`config.mk`:
```
export PLATFORM = asap7
export DESIGN_NAME = diaosi_mem_arbiter
export DESIGN_NICKNAME = d
export VERILOG_FILES = /design/src/rtl/diaosi_types_pkg.sv /design/src/rtl/diaosi_arb_timer.sv /design/src/rtl/diaosi_mem_arbiter.sv
export SDC_FILE = /design/constraint.sdc
export NUM_CORES = 1
export LEC_CHECK = 0
export BUFFER_PORTS_ARGS = -buffer_cell BUFx2_ASAP7_75t_R
export CORE_AREA = 1 1 9.8 10
export CORNER = TC
export DETAILED_ROUTE_END_ITERATION = 12
export DIE_AREA = 0 0 10.8 11
export PLACE_DENSITY_LB_ADDON = 0.05
export SETUP_SLACK_MARGIN = 30.0
export SLEW_MARGIN = 20
export SYNTH_ARGS = -nofsm -noshare
export SYNTH_HDL_FRONTEND = slang
export SYNTH_SLANG_ARGS = --single-unit
export TNS_END_PERCENT = 20
```
`constraint.sdc`:
```
# times in ps, capacitances in fF
create_clock -name CLK -period 240 [get_ports CLK]
set_input_delay 24 -clock CLK [delete_from_list [all_inputs] [get_ports CLK]]
set_output_delay 24 -clock CLK [all_outputs]
set_load 10 [all_outputs]
```
`src/rtl/diaosi_types_pkg.sv`:
```
// -----------------------------------------------------------------------------
// diaosi_types_pkg
// Shared types and constants for the diaosi memory subsystem.
//   arb_state_t   : arbiter grant state (idle, fetch granted, data granted)
//   BUS_ERR_WORD  : word returned to a requester whose RAM access timed out
//   data_req()    : combined data-side request (read or write)
// -----------------------------------------------------------------------------
package diaosi_types_pkg;

  typedef enum logic [1:0] {
    IDLE_DIAOSI    = 2'd0,
    GRANT_I_DIAOSI = 2'd1,
    GRANT_D_DIAOSI = 2'd2
  } arb_state_t;

  localparam logic [31:0] BUS_ERR_WORD = 32'hBAD1BAD1;

  function automatic logic data_req(input logic ren, input logic wen);
    return ren | wen;
  endfunction

endpackage

```
`src/rtl/diaosi_arb_timer.sv`:
```
// -----------------------------------------------------------------------------
// diaosi_arb_timer
// Counts grant cycles that did not complete and flags expiry when the
// TIMEOUT-th such cycle is reached. Also intended for the cache fill controller.
// Ports:
//   clk       in  clock, rising edge
//   rst_n     in  asynchronous active-low reset
//   i_clr     in  synchronous clear (wins over counting)
//   i_en      in  count this cycle
//   o_expired out high in the cycle that would be the TIMEOUT-th counted cycle
// -----------------------------------------------------------------------------
module diaosi_arb_timer #(
  parameter int TIMEOUT = 15
) (
  input  logic clk,
  input  logic rst_n,
  input  logic i_clr,
  input  logic i_en,
  output logic o_expired
);

  localparam int CNT_W = $clog2(TIMEOUT + 1);

  logic [CNT_W-1:0] r_count;
  logic             w_expired;

  // r_count holds the number of counted cycles already elapsed, so the
  // current counted cycle is the last one when r_count == TIMEOUT-1.
  assign w_expired = i_en && (r_count == CNT_W'(TIMEOUT - 1));
  assign o_expired = w_expired;

  // Cycle counter; clears on request or once expiry has been reported.
  always_ff @(posedge clk or negedge rst_n) begin
    if (!rst_n) begin
      r_count <= '0;
    end else if (i_clr || w_expired) begin
      r_count <= '0;
    end else if (i_en) begin
      r_count <= r_count + CNT_W'(1);
    end else begin
      r_count <= r_count;
    end
  end

endmodule

```
`src/rtl/diaosi_mem_arbiter.sv`:
```
// -----------------------------------------------------------------------------
// diaosi_mem_arbiter
// Shares one single-ported RAM between the instruction-fetch and data paths.
// One requester is granted at a time; the grant is held until ram_ready,
// a dropped request, or a timeout. Data has priority; with the optional
// DIAOSI_STARVE_GUARD_EN macro, fetch is forced through after STARVE_MAX
// consecutive data completions while fetch is waiting.
// Ports:
//   CLK, nRST                      clock / async active-low reset
//   iREN, iaddr -> iwait, iload    fetch request / stall / returned word
//   dREN, dWEN, daddr, dstore      data request, address, write data
//     -> dwait, dload              data stall / returned word
//   ramREN, ramWEN, ramaddr,
//   ramstore, ramload, ram_ready   RAM side
//   bus_err                        one-cycle pulse on timeout
// -----------------------------------------------------------------------------
module diaosi_mem_arbiter
  import diaosi_types_pkg::*;
#(
  parameter int ADDR_W     = 32,
  parameter int DATA_W     = 32,
  parameter int TIMEOUT    = 15,
  parameter int STARVE_MAX = 4
) (
  input  logic              CLK,
  input  logic              nRST,
  input  logic              iREN,
  input  logic [ADDR_W-1:0] iaddr,
  output logic              iwait,
  output logic [DATA_W-1:0] iload,
  input  logic              dREN,
  input  logic              dWEN,
  input  logic [ADDR_W-1:0] daddr,
  input  logic [DATA_W-1:0] dstore,
  output logic              dwait,
  output logic [DATA_W-1:0] dload,
  output logic              ramREN,
  output logic              ramWEN,
  output logic [ADDR_W-1:0] ramaddr,
  output logic [DATA_W-1:0] ramstore,
  input  logic [DATA_W-1:0] ramload,
  input  logic              ram_ready,
  output logic              bus_err
);

  arb_state_t r_state;
  arb_state_t w_next;

  logic w_dreq;
  logic w_i_act;
  logic w_d_act;
  logic w_expired;
  logic w_starve_hit;

  assign w_dreq  = data_req(dREN, dWEN);
  // A grant is only live while its requester still asserts its request.
  assign w_i_act = (r_state == GRANT_I_DIAOSI) && iREN;
  assign w_d_act = (r_state == GRANT_D_DIAOSI) && w_dreq;

  diaosi_arb_timer #(.TIMEOUT(TIMEOUT)) u_timer (
    .clk       (CLK),
    .rst_n     (nRST),
    .i_clr     (w_next == IDLE_DIAOSI),
    .i_en      ((w_i_act || w_d_act) && !ram_ready),
    .o_expired (w_expired)
  );

`ifdef DIAOSI_STARVE_GUARD_EN
  localparam int ST_W = $clog2(STARVE_MAX + 1);
  logic [ST_W-1:0] r_starve;

  // Consecutive data completions while fetch waits; any fetch grant or an
  // idle fetch side restarts the count.
  always_ff @(posedge CLK or negedge nRST) begin
    if (!nRST) begin
      r_starve <= '0;
    end else if (!iREN || ((r_state == IDLE_DIAOSI) && (w_next == GRANT_I_DIAOSI))) begin
      r_starve <= '0;
    end else if (w_d_act && ram_ready && (r_starve != ST_W'(STARVE_MAX))) begin
      r_starve <= r_starve + ST_W'(1);
    end else begin
      r_starve <= r_starve;
    end
  end

  assign w_starve_hit = (r_starve == ST_W'(STARVE_MAX));
`else
  // Strict data priority; STARVE_MAX is kept referenced so both builds
  // share the same parameter list without an unused-parameter hazard.
  assign w_starve_hit = 1'b0 & (STARVE_MAX > 0);
`endif

  // Grant state register.
  always_ff @(posedge CLK or negedge nRST) begin
    if (!nRST) begin
      r_state <= IDLE_DIAOSI;
    end else begin
      r_state <= w_next;
    end
  end

  // Next-state selection and combinational RAM/requester outputs.
  always_comb begin
    w_next   = r_state;
    ramREN   = 1'b0;
    ramWEN   = 1'b0;
    ramaddr  = '0;
    ramstore = '0;
    iwait    = iREN;
    dwait    = w_dreq;
    iload    = '0;
    dload    = '0;
    bus_err  = w_expired;
    case (r_state)
      IDLE_DIAOSI: begin
        if (w_starve_hit && iREN) begin
          w_next = GRANT_I_DIAOSI;
        end else if (w_dreq) begin
          w_next = GRANT_D_DIAOSI;
        end else if (iREN) begin
          w_next = GRANT_I_DIAOSI;
        end else begin
          w_next = IDLE_DIAOSI;
        end
      end
      GRANT_I_DIAOSI: begin
        if (w_i_act) begin
          ramREN  = 1'b1;
          ramaddr = iaddr;
          if (ram_ready) begin
            iwait  = 1'b0;
            iload  = ramload;
            w_next = IDLE_DIAOSI;
          end else if (w_expired) begin
            iwait  = 1'b0;
            iload  = DATA_W'(BUS_ERR_WORD);
            w_next = IDLE_DIAOSI;
          end else begin
            w_next = GRANT_I_DIAOSI;
          end
        end else begin
          w_next = IDLE_DIAOSI;
        end
      end
      GRANT_D_DIAOSI: begin
        if (w_d_act) begin
          // A simultaneous read and write is issued as the write alone.
          ramWEN   = dWEN;
          ramREN   = dREN & ~dWEN;
          ramaddr  = daddr;
          ramstore = dstore;
          if (ram_ready) begin
            dwait  = 1'b0;
            dload  = ramload;
            w_next = IDLE_DIAOSI;
          end else if (w_expired) begin
            dwait  = 1'b0;
            dload  = DATA_W'(BUS_ERR_WORD);
            w_next = IDLE_DIAOSI;
          end else begin
            w_next = GRANT_D_DIAOSI;
          end
        end else begin
          w_next = IDLE_DIAOSI;
        end
      end
      default: begin
        w_next = IDLE_DIAOSI;
      end
    endcase
  end

endmodule

```
`asap7_excerpts/config.mk`:
```
# From asap7/config.mk (excerpt)
# A value set with ?= is a default, which the design's own settings replace.
export DONT_USE_CELLS          = *x1p*_ASAP7* *xp*_ASAP7*
export DONT_USE_CELLS          += SDF* ICG*
export MIN_ROUTING_LAYER       ?= M2
export MIN_CLK_ROUTING_LAYER   ?= M4
export MAX_ROUTING_LAYER       ?= M7
```
`asap7_excerpts/tech.lef`:
```
# From asap7/lef/asap7_tech_1x_201209.lef (excerpt)
LAYER M1
  TYPE ROUTING ;
  DIRECTION VERTICAL ;
  PITCH 0.036 ;
  WIDTH 0.018 ;
END M1
LAYER M2
  TYPE ROUTING ;
  DIRECTION HORIZONTAL ;
  WIDTH 0.018 ;
  PITCH 0.045 0.036 ;
END M2
LAYER M3
  TYPE ROUTING ;
  DIRECTION VERTICAL ;
  PITCH 0.036 ;
  WIDTH 0.018 ;
END M3
LAYER M4
  TYPE ROUTING ;
  DIRECTION HORIZONTAL ;
  PITCH 0.048 ;
  WIDTH 0.024 ;
END M4
LAYER M5
  TYPE ROUTING ;
  DIRECTION VERTICAL ;
  PITCH 0.048 ;
  WIDTH 0.024 ;
END M5
LAYER M6
  TYPE ROUTING ;
  DIRECTION HORIZONTAL ;
  PITCH 0.064 ;
  WIDTH 0.032 ;
END M6
LAYER M7
  TYPE ROUTING ;
  DIRECTION VERTICAL ;
  PITCH 0.064 ;
  WIDTH 0.032 ;
  TYPE ROUTING ;
  DIRECTION VERTICAL ;
END M7
# From asap7/lef/asap7sc7p5t_28_R_1x_220121a.lef (excerpt)
SITE asap7sc7p5t
  CLASS CORE ;
  SIZE 0.054 BY 0.270 ;
END asap7sc7p5t
```
`asap7_excerpts/setRC.tcl`:
```
# From asap7/setRC.tcl (excerpt)
# kohm/um and fF/um, for estimates until the routed wires are extracted.
set_layer_rc -layer M2 -resistance 4.62311E-02 -capacitance 1.84542E-01
set_layer_rc -layer M3 -resistance 3.63251E-02 -capacitance 1.53955E-01
set_layer_rc -layer M4 -resistance 2.03083E-02 -capacitance 1.89434E-01
set_layer_rc -layer M5 -resistance 1.93005E-02 -capacitance 1.71593E-01
set_layer_rc -layer M6 -resistance 1.18619E-02 -capacitance 1.76146E-01
set_layer_rc -layer M7 -resistance 1.25311E-02 -capacitance 1.47030E-01
set_wire_rc -signal -resistance 3.23151E-02 -capacitance 1.73323E-01
set_wire_rc -clock -resistance 5.13971E-02 -capacitance 1.44549E-01
```
`asap7_excerpts/cells.lib`:
```
/* An excerpt, not the whole library; the values are those that the flow read. It holds, for a
   selection of cell families, the type with the most instances after synthesis of the first run.
   Some cells of the worst setup path after synthesis of the first run are included. Delay tables
   are given for some arcs of that path, cut to the rows and columns near its slews and loads.
   Further tables are examples, with their first few index points only. Units and nominal
   conditions, the same in each file, are given once. Everything else is left out. */
/* asap7/lib/NLDM/asap7sc7p5t_AO_RVT_TT_nldm_211120.lib.gz */
library (asap7sc7p5t_AO_RVT_TT_nldm_211120) {
  delay_model : table_lookup;
  capacitive_load_unit (1,ff);
  leakage_power_unit : "1pW";
  time_unit : "1ps";
  voltage_unit : "1V";
  nom_temperature : 25;
  nom_voltage : 0.7;
  operating_conditions (PVT_0P7V_25C) {
    process : 1;
    temperature : 25;
    voltage : 0.7;
  }
  lu_table_template (delay_template_7x7_x1) {
    variable_1 : input_net_transition;
    variable_2 : total_output_net_capacitance;
  }
  power_lut_template (power_template_7x7_x1) {
    variable_1 : input_transition_time;
    variable_2 : total_output_net_capacitance;
  }
  cell (AO21x1_ASAP7_75t_R) {
    area : 0.08748;
    pin (Y) {
      direction : output;
      function : "(A1 * A2) + (B)";
      timing () {
        related_pin : "A2";
        timing_sense : positive_unate;
        timing_type : combinational;
        cell_rise (delay_template_7x7_x1) {
          index_1 ("20, 40");
          index_2 ("5.76, 11.52");
          values ( \
            "42.0399, 64.8235", \
            "46.37, 69.168" \
          );
        }
      }
    }
    pin (A1) {
      direction : input;
      capacitance : 0.556025;
    }
    pin (A2) {
      direction : input;
      capacitance : 0.57002;
    }
    pin (B) {
      direction : input;
      capacitance : 0.570737;
    }
  }
  cell (AO22x1_ASAP7_75t_R) {
    area : 0.13122;
    leakage_power () {
      value : 109.675;
    }
    pin (Y) {
      direction : output;
      function : "(A1 * A2) + (B1 * B2)";
      internal_power () {
        related_pin : "B2";
        when : "(!A1 * !A2 * B1)";
        rise_power (power_template_7x7_x1) {
          index_1 ("5, 10, 20");
          index_2 ("0.72, 1.44, 2.88");
          values ( \
            "0.103749, 0.108001, 0.112025", \
            "0.10092, 0.104738, 0.108852", \
            "0.0961387, 0.0986518, 0.102473" \
          );
        }
      }
    }
    pin (A1) {
      direction : input;
      capacitance : 0.373286;
    }
    pin (A2) {
      direction : input;
      capacitance : 0.408576;
    }
    pin (B1) {
      direction : input;
      capacitance : 0.396932;
    }
    pin (B2) {
      direction : input;
      capacitance : 0.423442;
    }
  }
}
/* asap7/lib/NLDM/asap7sc7p5t_INVBUF_RVT_TT_nldm_220122.lib.gz */
library (asap7sc7p5t_INVBUF_RVT_TT_nldm_211120) {
  lu_table_template (delay_template_7x7_x1) {
    variable_1 : input_net_transition;
    variable_2 : total_output_net_capacitance;
  }
  cell (BUFx2_ASAP7_75t_R) {
    area : 0.0729;
    leakage_power () {
      value : 136.426;
    }
    pin (Y) {
      direction : output;
      function : "A";
    }
    pin (A) {
      direction : input;
      capacitance : 0.534279;
    }
  }
  cell (BUFx6f_ASAP7_75t_R) {
    area : 0.1458;
    pin (Y) {
      direction : output;
      function : "A";
      timing () {
        related_pin : "A";
        timing_sense : positive_unate;
        timing_type : combinational;
        cell_rise (delay_template_7x7_x1) {
          index_1 ("5, 10, 20");
          index_2 ("2.88, 5.76");
          values ( \
            "14.6889, 17.1104", \
            "16.4199, 18.8364", \
            "19.7255, 22.1322" \
          );
        }
      }
    }
    pin (A) {
      direction : input;
      capacitance : 1.20287;
    }
  }
  cell (INVx2_ASAP7_75t_R) {
    area : 0.05832;
    pin (Y) {
      direction : output;
      function : "!A";
      timing () {
        related_pin : "A";
        timing_sense : negative_unate;
        timing_type : combinational;
        cell_rise (delay_template_7x7_x1) {
          index_1 ("40, 80, 160");
          index_2 ("1.44, 2.88, 5.76");
          values ( \
            "14.8689, 20.0835, 27.8112", \
            "20.0249, 27.2426, 38.1003", \
            "27.0267, 36.9854, 52.263" \
          );
        }
      }
    }
    pin (A) {
      direction : input;
      capacitance : 1.19281;
    }
  }
}
/* asap7/lib/NLDM/asap7sc7p5t_OA_RVT_TT_nldm_211120.lib.gz */
library (asap7sc7p5t_OA_RVT_TT_nldm_211120) {
  cell (OA21x2_ASAP7_75t_R) {
    area : 0.10206;
    leakage_power () {
      value : 177.822;
    }
    pin (Y) {
      direction : output;
      function : "(A1 * B) + (A2 * B)";
    }
    pin (A1) {
      direction : input;
      capacitance : 0.554684;
    }
    pin (A2) {
      direction : input;
      capacitance : 0.584891;
    }
    pin (B) {
      direction : input;
      capacitance : 0.572654;
    }
  }
}
/* asap7/lib/NLDM/asap7sc7p5t_SEQ_RVT_TT_nldm_220123.lib */
library (asap7sc7p5t_SEQ_RVT_TT_nldm_220123) {
  lu_table_template (delay_template_7x7) {
    variable_1 : input_net_transition;
    variable_2 : total_output_net_capacitance;
  }
  cell (DFFASRHQNx1_ASAP7_75t_R) {
    area : 0.37908;
    pin (QN) {
      direction : output;
      function : "IQN";
      timing () {
        related_pin : "CLK";
        timing_sense : non_unate;
        timing_type : rising_edge;
        cell_fall (delay_template_7x7) {
          index_1 ("5, 10");
          index_2 ("1.44, 2.88, 5.76, 11.52");
          values ( \
            "58.133, 67.2161, 80.6453, 102.26", \
            "59.8579, 68.9454, 82.3745, 103.994" \
          );
        }
      }
    }
    pin (CLK) {
      direction : input;
      capacitance : 0.462899;
    }
    pin (D) {
      direction : input;
      capacitance : 0.561679;
    }
    pin (RESETN) {
      direction : input;
      capacitance : 0.73979;
    }
    pin (SETN) {
      direction : input;
      capacitance : 1.07945;
    }
    ff (IQN,IQNN) {
      clear : "!SETN";
      clocked_on : "CLK";
      next_state : "!D";
      preset : "!RESETN";
    }
  }
}
/* asap7/lib/NLDM/asap7sc7p5t_SIMPLE_RVT_TT_nldm_211120.lib.gz */
library (asap7sc7p5t_SIMPLE_RVT_TT_nldm_211120) {
  lu_table_template (delay_template_7x7_x1) {
    variable_1 : input_net_transition;
    variable_2 : total_output_net_capacitance;
  }
  power_lut_template (power_template_7x7_x1) {
    variable_1 : input_transition_time;
    variable_2 : total_output_net_capacitance;
  }
  cell (AND2x2_ASAP7_75t_R) {
    area : 0.08748;
    leakage_power () {
      value : 149.786;
    }
    pin (Y) {
      direction : output;
      function : "(A * B)";
      timing () {
        related_pin : "B";
        timing_sense : positive_unate;
        timing_type : combinational;
        cell_rise (delay_template_7x7_x1) {
          index_1 ("5, 10, 20");
          index_2 ("1.44, 2.88, 5.76, 11.52");
          values ( \
            "19.3874, 22.9997, 29.2926, 41.028", \
            "21.042, 24.6474, 30.9179, 42.684", \
            "24.0901, 27.6689, 33.958, 45.7099" \
          );
        }
      }
      internal_power () {
        related_pin : "B";
        rise_power (power_template_7x7_x1) {
          index_1 ("5, 10, 20");
          index_2 ("1.44, 2.88");
          values ( \
            "0.175097, 0.183024", \
            "0.171715, 0.179555", \
            "0.165623, 0.170173" \
          );
        }
      }
    }
    pin (A) {
      direction : input;
      capacitance : 0.483326;
    }
    pin (B) {
      direction : input;
      capacitance : 0.526322;
    }
  }
}
```
# == Word level (Yosys, flattened, before mapping) ==
# Index checks and enable logic that the tools add are counted.
# totals
ff_bits,6
inputBits,134
output_inout_bits,133
word_cells,54
# op_classes
add_sub_neg,1
n_eq_ne,3
mux,35
bitwise_logic,3
reduce_logical,10
# ops
cell,n
$mux W32,10
$pmux W32 S2,1
$mux W1,15
$mux W2,5
$mux W4,2
$pmux W2 S3,1
$add A4 B1 Y4 const B,1
$eq A4 B4 Y1 const B,1
$logic_and A1 B1 Y1,4
$logic_not A2 Y1,2
$eq A2 B1 Y1 const B,1
$eq A2 B2 Y1 const B,1
$logic_or A1 B1 Y1,2
$pmux W1 S2,1
$reduce_bool A2 Y1,1
$and A1 B1 Y1,1
$logic_not A1 Y1,1
$not A1 Y1,1
$or A1 B1 Y1,1

# == Longest topological paths before layout ==
# Gate-level depths: netlist of the first run.
# depth
depth_word,12
ltp_mapped,7
mapped_depth_nobuf,5

# == Hierarchy ==
# From an unflattened synthesis of the first run, not the netlist that was laid out.
# unflattened
hier_cells,224
area_unflattened_um2,26.725
# modules_own_cells
mod,n_inst,cells_each,area_per_inst_um2,seq_area_each_um2
diaosi_mem_arbiter,1,198,23.095,0.758
diaosi_arb_timer,1,26,3.630,1.516

# == Least setup slack after synthesis of the first run ==
# Ideal clock, no wire load.
# synth_path
path_type,reg-to-output
startpoint,register r_state[0]
endpoint,output port iload[16]
arrival_ps,262.8
t_required_ps,216.0
slack_ps,-46.8
path_stages_with_launch,7
n_path_buf,2
path_cell_list,DFFASRHQNx1 > INVx2 > AND3x1 > BUFx6f > AND2x2 > BUFx2 > AO21x1
# synth_via
elab_chain_len,9
word_cells_on_any_way,11
classes_between,2 x eq/ne; 4 x mux; 5 x reduce/logical
# synth_rtl
element,line,text
from (decl),diaosi_mem_arbiter.sv:46,arb_state_t r_state;
from (signal assigned),diaosi_mem_arbiter.sv:98,r_state <= w_next;
$eq A2 B1 Y1 / $eq A2 B2 Y1 (equally long branches),"diaosi_mem_arbiter.sv:57, diaosi_mem_arbiter.sv:114, diaosi_mem_arbiter.sv:58",
"$logic_and A1 B1 Y1, on equally long branches","diaosi_mem_arbiter.sv:57, diaosi_mem_arbiter.sv:58",
$logic_or A1 B1 Y1,diaosi_mem_arbiter.sv:64,".i_en ((w_i_act || w_d_act) && !ram_ready),"
$logic_and A1 B1 Y1,diaosi_mem_arbiter.sv:64,
$logic_and A1 B1 Y1,diaosi_arb_timer.sv:29,assign w_expired = i_en && (r_count == CNT_W'(TIMEOUT - 1));
$mux W32,diaosi_mem_arbiter.sv:134,end else if (w_expired) begin
$mux W32,diaosi_mem_arbiter.sv:130,if (ram_ready) begin
$mux W32,diaosi_mem_arbiter.sv:127,if (w_i_act) begin
$mux W32 *,diaosi_mem_arbiter.sv:114,case (r_state)
to (decl),diaosi_mem_arbiter.sv:30,"output logic [DATA_W-1:0] iload,"
# Every way passes the cells marked *; elsewhere a longest branch is shown, timed or not.

# == Worst setup path after layout of the first run ==
# layout_path
startpoint,register r_state[1]
endpoint,output port ramstore[17]
# layout_via
elab_chain_len,4
# layout_rtl
element,line,text
$eq A2 B2 Y1 *,"diaosi_mem_arbiter.sv:58, diaosi_mem_arbiter.sv:114",
$logic_and A1 B1 Y1,diaosi_mem_arbiter.sv:58,assign w_d_act = (r_state == GRANT_D_DIAOSI) && w_dreq;
$mux W32,diaosi_mem_arbiter.sv:146,if (w_d_act) begin
$mux W32 *,diaosi_mem_arbiter.sv:114,
to (decl),diaosi_mem_arbiter.sv:40,"output logic [DATA_W-1:0] ramstore,"
# Marked as above.

# == The excerpt's cells in the synthesized netlist of the first run ==
# synth_cell_usage
cell_type,n,total_area_um2
AND2x2,36,3.149
AO22x1,32,4.199
OA21x2,22,2.245
AO21x1,18,1.575
BUFx2,13,0.948
DFFASRHQNx1,6,2.274
BUFx6f,2,0.292
INVx2,1,0.058
other types (14),72,6.940
total,202,21.680

# == Slew, load and delay along the worst setup path after synthesis of the first run ==
# Ideal clock, no wire load.
# synth_launch
path_type,reg-to-output
launch_clock_arrival_ps,0.0
# synth_arcs
cell_type,arc,edges,input_transition_ps,fanout,load_cap_fF,arc_delay_ps,t_out_ps
DFFASRHQNx1,CLK->QN,rise->fall,0.0,7,4.46,72.9,72.9
INVx2,A->Y,fall->rise,48.2,2,1.55,16.4,89.2
AND3x1,A->Y,rise->rise,18.5,1,1.20,28.1,117.4
BUFx6f,A->Y,rise->rise,17.2,10,5.53,21.0,138.4
AND2x2,B->Y,rise->rise,12.5,9,5.09,30.2,168.7
BUFx2,A->Y,rise->rise,27.3,10,5.70,33.5,202.1
AO21x1,A2->Y,rise->rise,28.9,1,10.00,60.7,262.8
# synth_path_end
arrival_ps,262.8
t_required_ps,216.0
slack_ps,-46.8

==> impl_metrics.tcl, run 1 <==
set metrics [dict create \
    clock_latency_ps 35 \
    final_common_cell "BUFx2" \
    clock-sinks 6 \
    relSlewSlack_pct 71.4 \
    initial_core_util_pct 27.8 \
    timing.final.ws_setup_ps -67.1 \
    wl_m2_um 351 \
    dp.cells 537 \
    max_freq_mhz 3260 \
    postRouteWirelength_mm 1.16 \
    grt_max_degree 62 \
    viasPerCell 6.03 \
    ys_types 22 \
    tightestPinTransition_ps 91.7 \
    wl_m3_um 496 \
    tns_ps -6340 \
    dieArea_um2 119 \
    yosysWarnings 1 \
    rows 33 \
    p_total_uw 414 \
    layout.cells.non_filler 551 \
    hold_viol_final 0 \
    critPathSlowestCell "DFFASRHQNx1" \
    avgSynthCellArea_um2 0.107 \
    seqCellArea_um2 2.27 \
    hpwl_um 939 \
    drive_gt1_share_pct 83.3 \
    htreeDepth 1 \
    r2r_setup_slack_ps -17 \
    critPathKind "reg2out" \
    ios 267 \
    crit_path_start_kind "flip-flop" \
    place.gp.congestion 0.579 \
    worstPathRequired_ps 216 \
    r2r_end "u_timer.r_count[1]" \
    dr_wl_m4_um 185 \
    fin_crit_sh_pct 128 \
    layout.nets 621 \
    crit_chain "INVx1, OA211x2, BUFx10, AND2x2, BUFx3" \
    clkTransAtPathRegs_ps 12 \
    setup_viol 137 \
    finalClockSkew_ps 1.46 \
    crit_end "ramstore[17]" \
    grt_pass1_wl_mm 1.63 \
    wl_per_cell_um 2.11 \
    synth.cell_area_um2 21.7 \
    port_buffers 266 \
    ys_seq_elements 6 \
    worst_path_largest_cell_delay_ps 63 \
    status "finished, violations left" \
    synthCells 202 \
    core_um2 77.9 \
    detail_route.first_pass.iterations 2 \
    grt_overflow_total 0 \
    numCtsBuffers 3 \
    synthToLayoutAreaGrowth_pct 149 \
    hold_class "in2async" \
    diodes 0 \
    cts-root-buf "BUFx2" \
    crit_path_end_kind "output pin" \
    drtIter0Drc 91 \
    rsz0062_at_grt "true" \
    peakVddDrop_mv 1.93 \
    critical_path_arrival_ps 283 \
    reg2regPathDepth 6 \
    maxCapViolCount 0 \
    cp_max_fo 61 \
    final_cell_mix "BUFx2, BUFx6f, BUFx3" \
    fillCellCount 419 \
    maxSlewViolCount 0 \
    fin_crit_ps 307 \
    die_y_um 11 \
    multi_input_area_um2 18.2 \
    grt_pass1_vias 3172 \
    max-clock-path-buffers 2 \
    leakage_nw 76.0 \
    cts_tree "done" \
    die_w_um 10.8 \
    startpoint "r_state[1]" \
    rr_startpoint "r_state[1]" \
    grt.total_usage_pct 10.7 \
    postRouteAntennaNets 0 \
    vias 3323 \
    synth.yosys.seq_area_share_pct 10.5 \
    route.detailed.drc 0 \
    violations "negative setup slack" \
    p_per_area_nw_per_um2 7660 \
]
-- metal layers --
layer	vias up	global-route usage, %	part of all wire (%)
M6	0	0	0
M5	0	7.42	11
M3	335	18.9	43
M1	1283	-	-
M4	156	6.13	16
M7	-	0	0
M2	1549	20.6	30
-- flip-flops by register name (all words and copies together), names as in the netlist --
signal / cells
u_timer.r_count: 4
r_state: 2
-- cell families (layout without fill, tap and decap cells) --
group | Yosys count | count (layout) | share of synthesized area, %
and+or+nand+nor | 82 | 83 | 34.0
AOI/OAI and AO/OA | 79 | 79 | 41.0
buffers and inverters | 30 | 307 | 11.2
DFF | 6 | 6 | 10.5
xor gates and xnor gates | 4 | 4 | 3.09
other | 1 | 6 | 0.202
-- power breakdown --
part	internal (mW)	leakage (nW)	switching (mW)
clock network	0.0126	0.205	0.00962
logic	0.155	74.9	0.213
registers	0.0218	0.904	0.00153
-- stage by stage --
| step | utilization (%) | setup slack (ps) | hold slack, ps | area [um^2] |
|---|---|---|---|---|
| after global routing | 69.4 | -70.5 | 12.4 | 54.1 |
| after CTS | 66.8 | -52.2 | 13.3 | 52.1 |
| after detailed placement | 55.8 | -29.3 | 21.7 | 43.5 |
| after floorplan | - | -41.2 | 2.84 | 22.2 |
| final | 69.4 | -67.1 | 14.0 | 54.1 |
| after global placement | 55.8 | -26.7 | 21.5 | 43.5 |
-- layout make-up --
cell class / instances / area share [%]
well taps: 66 / 3.56
tie cells: 6 / 0.485
clock buffers: 3 / 0.404
multi-input cells: 166 / 33.6
flip-flops and latches: 6 / 4.21
repair buffers: 297 / 57.1
inverters: 7 / 0.593
-- how the worst min path moves through the flow --
| stage | startpoint | depth (start not counted) | end | slack, ps |
|---|---|---|---|---|
| after CTS | nRST | 3 | u_timer.r_count[3] | 13 |
| after global routing | nRST | 3 | u_timer.r_count[1] | 12 |
| after floorplan | nRST | 0 | r_state[0] | 3 |
| after global placement | nRST | 1 | r_state[1] | 21 |
| final | nRST | 3 | r_state[0] | 14 |
| after detailed placement | nRST | 1 | u_timer.r_count[3] | 22 |
-- critical path, delay by kind of cell, from the launching register on --
kind	cells	cell delay, ps
AO/OA/AOI/OAI	1	42
AND/OR/NAND/NOR	1	39
flip-flops	1	63
buffers and inverters	3	77
-- Yosys cell counts (all sizes together) --
cell type	count	area share, %
AND2	39	17
AND3	34	14
AO22	32	19
BUF	23	9.8
OA21	22	10
AO21	21	8.7
INV	7	1.5
DFFASRHQN	6	10
NOR2	5	2.0
XNOR2	4	3.1
OA211	3	1.6
OR2	3	1.2
AND4	1	0.47
OA31	1	1.0
TIEHI	1	0.20
-- timing repair --
action / CTS / global route
setup endpoints to repair: 138 / 137
setup buffers: 3 / 2
pin swaps: 6 / 27
hold buffers: 2 / 0
resized for setup: 318 / 44
cloned: 1 / 3
endpoints found under the hold margin: 6 / 0
(Power assumes the default switching activity.)
==> run 2, diff against run 1 <==
--- a/config.mk
+++ b/config.mk
@@ -6,10 +6,10 @@
 export NUM_CORES = 1
 export LEC_CHECK = 0
 export BUFFER_PORTS_ARGS = -buffer_cell BUFx2_ASAP7_75t_R
-export CORE_AREA = 1 1 9.8 10
+export CORE_AREA = 1 1 8.2 11.9
 export CORNER = TC
 export DETAILED_ROUTE_END_ITERATION = 12
-export DIE_AREA = 0 0 10.8 11
+export DIE_AREA = 0 0 9.2 12.9
 export PLACE_DENSITY_LB_ADDON = 0.05
 export SETUP_SLACK_MARGIN = 30.0
 export SLEW_MARGIN = 20
==> run 2 against run 1 <==
Net effect: the run still ends with negative setup slack unresolved; wire length is 2.7% higher; clock-buffer cell count stayed put; fmax is 3.6% higher; first-iteration DRC count is 82% lower; hold slack worse by 9.8 ps; non-clock buffer count is 10 higher; sequential power hardly changed; register-to-register slack better by 5 ps; total power is 4.3% higher.
==> impl_metrics.tcl, run 2 (synthesis gave the netlist of run 1 again) <==
set metrics [dict create \
    cts_tree "done" \
    final_common_cell "BUFx2" \
    fillCellCount 361 \
    maxSlewViolCount 0 \
    rsz0062_at_grt "true" \
    drive_gt1_share_pct 81.6 \
    post_dp_cell_area_um2 44.7 \
    critical_path_arrival_ps 272 \
    cp_common_cell "OA21x2" \
    postRouteAntennaNets 0 \
    setup_viol 137 \
    htreeDepth 1 \
    clock_latency_ps 45 \
    worstPathRequired_ps 216 \
    wl_per_cell_um 2.08 \
    grt_max_degree 29 \
    final_area_um2 55.8 \
    max-clock-path-buffers 2 \
    diodes 0 \
    pre_cts_ws_ps -27.5 \
    postRouteWirelength_mm 1.20 \
    peakVddDrop_mv 2.62 \
    fin_crit_ps 296 \
    numCtsBuffers 3 \
    grt_pass1_wl_mm 1.80 \
    fin_hold_ws_ps 4.18 \
    violations "negative setup slack" \
    port_buffers 266 \
    crit_path_end_kind "output pin" \
    cts-root-buf "BUFx4" \
    critPathKind "reg2out" \
    clkTransAtPathRegs_ps 11 \
    largest_register_ffs 4 \
    hpwl_um 980 \
    leakage_nw 78.1 \
    drtIter0Drc 16 \
    tns_ps -6046 \
    route.detailed.drc 0 \
    detail_route.first_pass.iterations 2 \
    viasPerCell 6.00 \
    dp.cells 558 \
    vias 3450 \
    p_per_area_nw_per_um2 7750 \
    maxCapViolCount 0 \
    clock-sinks 6 \
    crit_chain "INVx1, OA211x2, OA21x2, AND2x6, OA21x2, BUFx6f" \
    regMostFlops "u_timer.r_count" \
    synthToLayoutAreaGrowth_pct 157 \
    die_w_um 9.20 \
    finalClockSkew_ps 1.16 \
    dieArea_um2 119 \
    ios 267 \
    grt_pass1_vias 3359 \
    p_total_uw 432 \
    place.gp.congestion 0.581 \
    critPathSlowestCell "DFFASRHQNx1" \
    worst_path_largest_cell_delay_ps 58 \
    fin_util_pct 72.4 \
    core_um2 77.0 \
    reg.largest.list "u_timer.r_count x4, r_state x2" \
    hold_class "in2async" \
    relSlewSlack_pct 79.4 \
    fin_crit_sh_pct 124 \
    tightestPinTransition_ps 66.0 \
    final_cell_mix "BUFx2, BUFx6f, AND2x2" \
    layout.cells.non_filler 575 \
    crit_path_start_kind "flip-flop" \
    status "finished, violations left" \
    layout.nets 631 \
    timing.final.ws_setup_ps -56.4 \
    cp_max_fo 10 \
    rows 40 \
    max_freq_mhz 3370 \
    grt.total_usage_pct 11.8 \
    die_y_um 12.9 \
    hold_viol_final 0 \
    grt_overflow_total 0 \
    initial_core_util_pct 28.2 \
]
[run 2: worst max-delay path: cells and delay by family (launching register included)]
kind | cells | cell delay (ps)
compound gates | 3 | 101
flops | 1 | 58
simple gates | 1 | 29
buf+inv | 2 | 37
[run 2: area by class of cell]
cell class / count / area (um^2) / share of cell area, %
repair buffers: 307 / 32.7 / 58.6
multi-input cells: 166 / 17.6 / 31.6
well taps: 80 / 2.33 / 4.18
flip-flops and latches: 6 / 2.27 / 4.08
inverters: 7 / 0.321 / 0.575
clock buffers: 3 / 0.306 / 0.549
tie cells: 6 / 0.262 / 0.471
[run 2: final timing paths]
kind,end,cells past startpoint,from,slack (ps)
max in group asynchronous,u_timer.r_count[3],3,nRST,222
min in group CLK,r_state[0],3,iREN,22
max reg2reg,u_timer.r_count[1],7,r_state[1],-13
max,dload[4],6,r_state[1],-56
min,u_timer.r_count[0],3,nRST,4
min reg2reg,u_timer.r_count[3],3,u_timer.r_count[3],91
[run 2: metal layers]
layer,part of all wire (%),wire length [um],vias up,GRT usage (%)
M3,44,530,380,23.3
M1,-,-,1304,-
M4,15,177,142,6.06
M6,0,0,0,0
M5,10,124,0,6.09
M7,0,0,-,0
M2,31,365,1624,22.8
[run 2: power by group]
| part | switching (mW) | internal, mW |
|---|---|---|
| logic | 0.215 | 0.162 |
| clock network | 0.00988 | 0.0222 |
| registers | 0.00143 | 0.0218 |
| total | 0.226 | 0.206 |
[run 2: what timing repair did]
item | 4_1_cts | 5_1_grt
setup endpoints to repair | 138 | 137
hold buffers | 2 | 0
pin swaps | 6 | 7
setup buffers | 7 | 3
gates cloned | 2 | 0
hold endpoints to repair | 6 | 0
gates resized for setup | 380 | 3
==> run 3, diff against run 2 <==
--- a/config.mk
+++ b/config.mk
@@ -10,7 +10,7 @@
 export CORNER = TC
 export DETAILED_ROUTE_END_ITERATION = 12
 export DIE_AREA = 0 0 9.2 12.9
-export PLACE_DENSITY_LB_ADDON = 0.05
+export PLACE_DENSITY = 0.89
 export SETUP_SLACK_MARGIN = 30.0
 export SLEW_MARGIN = 20
 export SYNTH_ARGS = -nofsm -noshare
==> run 3 against run 2 <==
Net effect: the flow still finishes with violations (negative setup slack); core utilization decreased by 0.19 points; setup slack lost 6.1 ps; fmax fell by 2.0%; die area unchanged; non-clock buffer count shrank 3; clock-buffer cell count unchanged; critical path type unchanged; sequential power about the same; sequential cell count unchanged; global-route usage grew 0.59 points.
==> impl_metrics.tcl, run 3 (synthesis gave the netlist of run 1 again) <==
set metrics [dict create \
    status "finished, violations left" \
    violations "negative setup slack" \
    initial_core_util_pct 28.2 \
    finalClockSkew_ps 1.08 \
    critical_path_arrival_ps 279 \
    postRouteWirelength_mm 1.25 \
    final_cell_mix "BUFx2, BUFx6f, AND2x2" \
    hold_viol_final 0 \
    multi_input_area_um2 17.7 \
    dieArea_um2 119 \
    clock_latency_ps 46 \
    die_w_um 9.20 \
    layout.nets 628 \
    grt_pass1_wl_mm 1.86 \
    wl_per_cell_um 2.18 \
    grt.total_usage_pct 12.4 \
    setup_viol 136 \
    rows 40 \
    core_um2 77.0 \
    clkTransAtPathRegs_ps 11 \
    drive_gt1_share_pct 81.7 \
    drtIter0Drc 38 \
    startpoint "r_state[0]" \
    htreeDepth 1 \
    fillCellCount 304 \
    largest_register_ffs 4 \
    leakage_nw 78.4 \
    peakVddDrop_mv 2.48 \
    place.gp.congestion 0.596 \
    postRouteAntennaNets 0 \
    vias 3503 \
    die_y_um 12.9 \
    max-clock-path-buffers 2 \
    diodes 0 \
    critPathKind "reg2out" \
    viasPerCell 6.12 \
    rsz0062_at_grt "true" \
    maxCapViolCount 0 \
    numCtsBuffers 3 \
    fin_crit_ps 303 \
    rr_startpoint "r_state[0]" \
    timing.final.ws_setup_ps -62.5 \
    route.detailed.drc 0 \
    cts-root-buf "BUFx4" \
    fin_crit_sh_pct 126 \
    final_common_cell "BUFx2" \
    p_per_area_nw_per_um2 7700 \
    grt_pass1_vias 3547 \
    crit_path_start_kind "flip-flop" \
    pre_cts_ws_ps -34.5 \
    dp.cells 558 \
    cts_tree "done" \
    ios 267 \
    crit_path_end_kind "output pin" \
    cp_max_fo 10 \
    p_total_uw 429 \
    relSlewSlack_pct 82.8 \
    layout.cells.non_filler 572 \
    worstPathRequired_ps 216 \
    detail_route.first_pass.iterations 4 \
    tightestPinTransition_ps 55.0 \
    grt_overflow_total 0 \
    maxSlewViolCount 0 \
    synthToLayoutAreaGrowth_pct 157 \
    port_buffers 266 \
    max_freq_mhz 3310 \
    regMostFlops "u_timer.r_count" \
    reg2regPathDepth 6 \
    grt_max_degree 26 \
    hold_class "in2async" \
    hpwl_um 958 \
    reg.largest.list "u_timer.r_count x4, r_state x2" \
    seqCellArea_um2 2.27 \
    clock-sinks 6 \
]
[run 3: worst max-delay path: stages (launching register included)]
cell and delay [ps]:
DFFASRHQNx1 67, OA211x2 50, OA21x2 32, AND2x6 30, OA21x2 28, BUFx6f 23
[run 3: path summary, 6_finish.rpt]
check                                     endpoint  slack (ps)
worst max-delay path                     dload[27]         -63
worst min-delay path                    r_state[0]           4
worst max register to register  u_timer.r_count[1]         -15
worst min register to register  u_timer.r_count[3]          93
max in group asynchronous       u_timer.r_count[1]         222
min in group CLK                        r_state[1]          28
[run 3: timing repair]
item / CTS / global route
hold buffers: 2 / 0
resized for setup: 369 / 4
endpoints found under the setup margin: 138 / 138
pin swaps: 12 / 6
hold endpoints to repair: 6 / 0
cloned: 5 / 0
setup buffers: 4 / 0
[run 3: final cells by class]
| type | count | share of cell area [%] |
|---|---|---|
| Timing Repair Buffer | 304 | 58.3 |
| Sequential cell | 6 | 4.09 |
| Tap cell | 80 | 4.19 |
| Clock buffer | 3 | 0.550 |
| Multi-Input combinational cell | 166 | 31.8 |
| Tie cell | 6 | 0.472 |
| Inverter | 7 | 0.577 |
[run 3: stage by stage]
step | hold slack, ps | utilization (%) | TNS, ps | instance area (um^2)
detailed placement | 21.7 | 57.8 | -2952 | 44.5
global route | 3.70 | 72.3 | -7504 | 55.6
CTS | 3.94 | 71.9 | -6293 | 55.3
floorplan | 2.84 | - | -2996 | 22.2
finish | 3.64 | 72.3 | -6577 | 55.6
global placement | 21.2 | 57.8 | -2300 | 44.5
[run 3: power breakdown]
part	internal, mW	switching (mW)	total [mW]
clock	0.0222	0.0107	0.0329
sequential	0.0218	0.00136	0.0232
combinational	0.156	0.216	0.372
[run 3: metal layers]
layer	global-route usage (%)	wire length (um)	vias up
M5	6.73	127	2
M1	-	-	1298
M6	0	0	0
M2	23.8	378	1666
M3	23.8	539	398
M7	0	0	-
M4	7.01	203	139
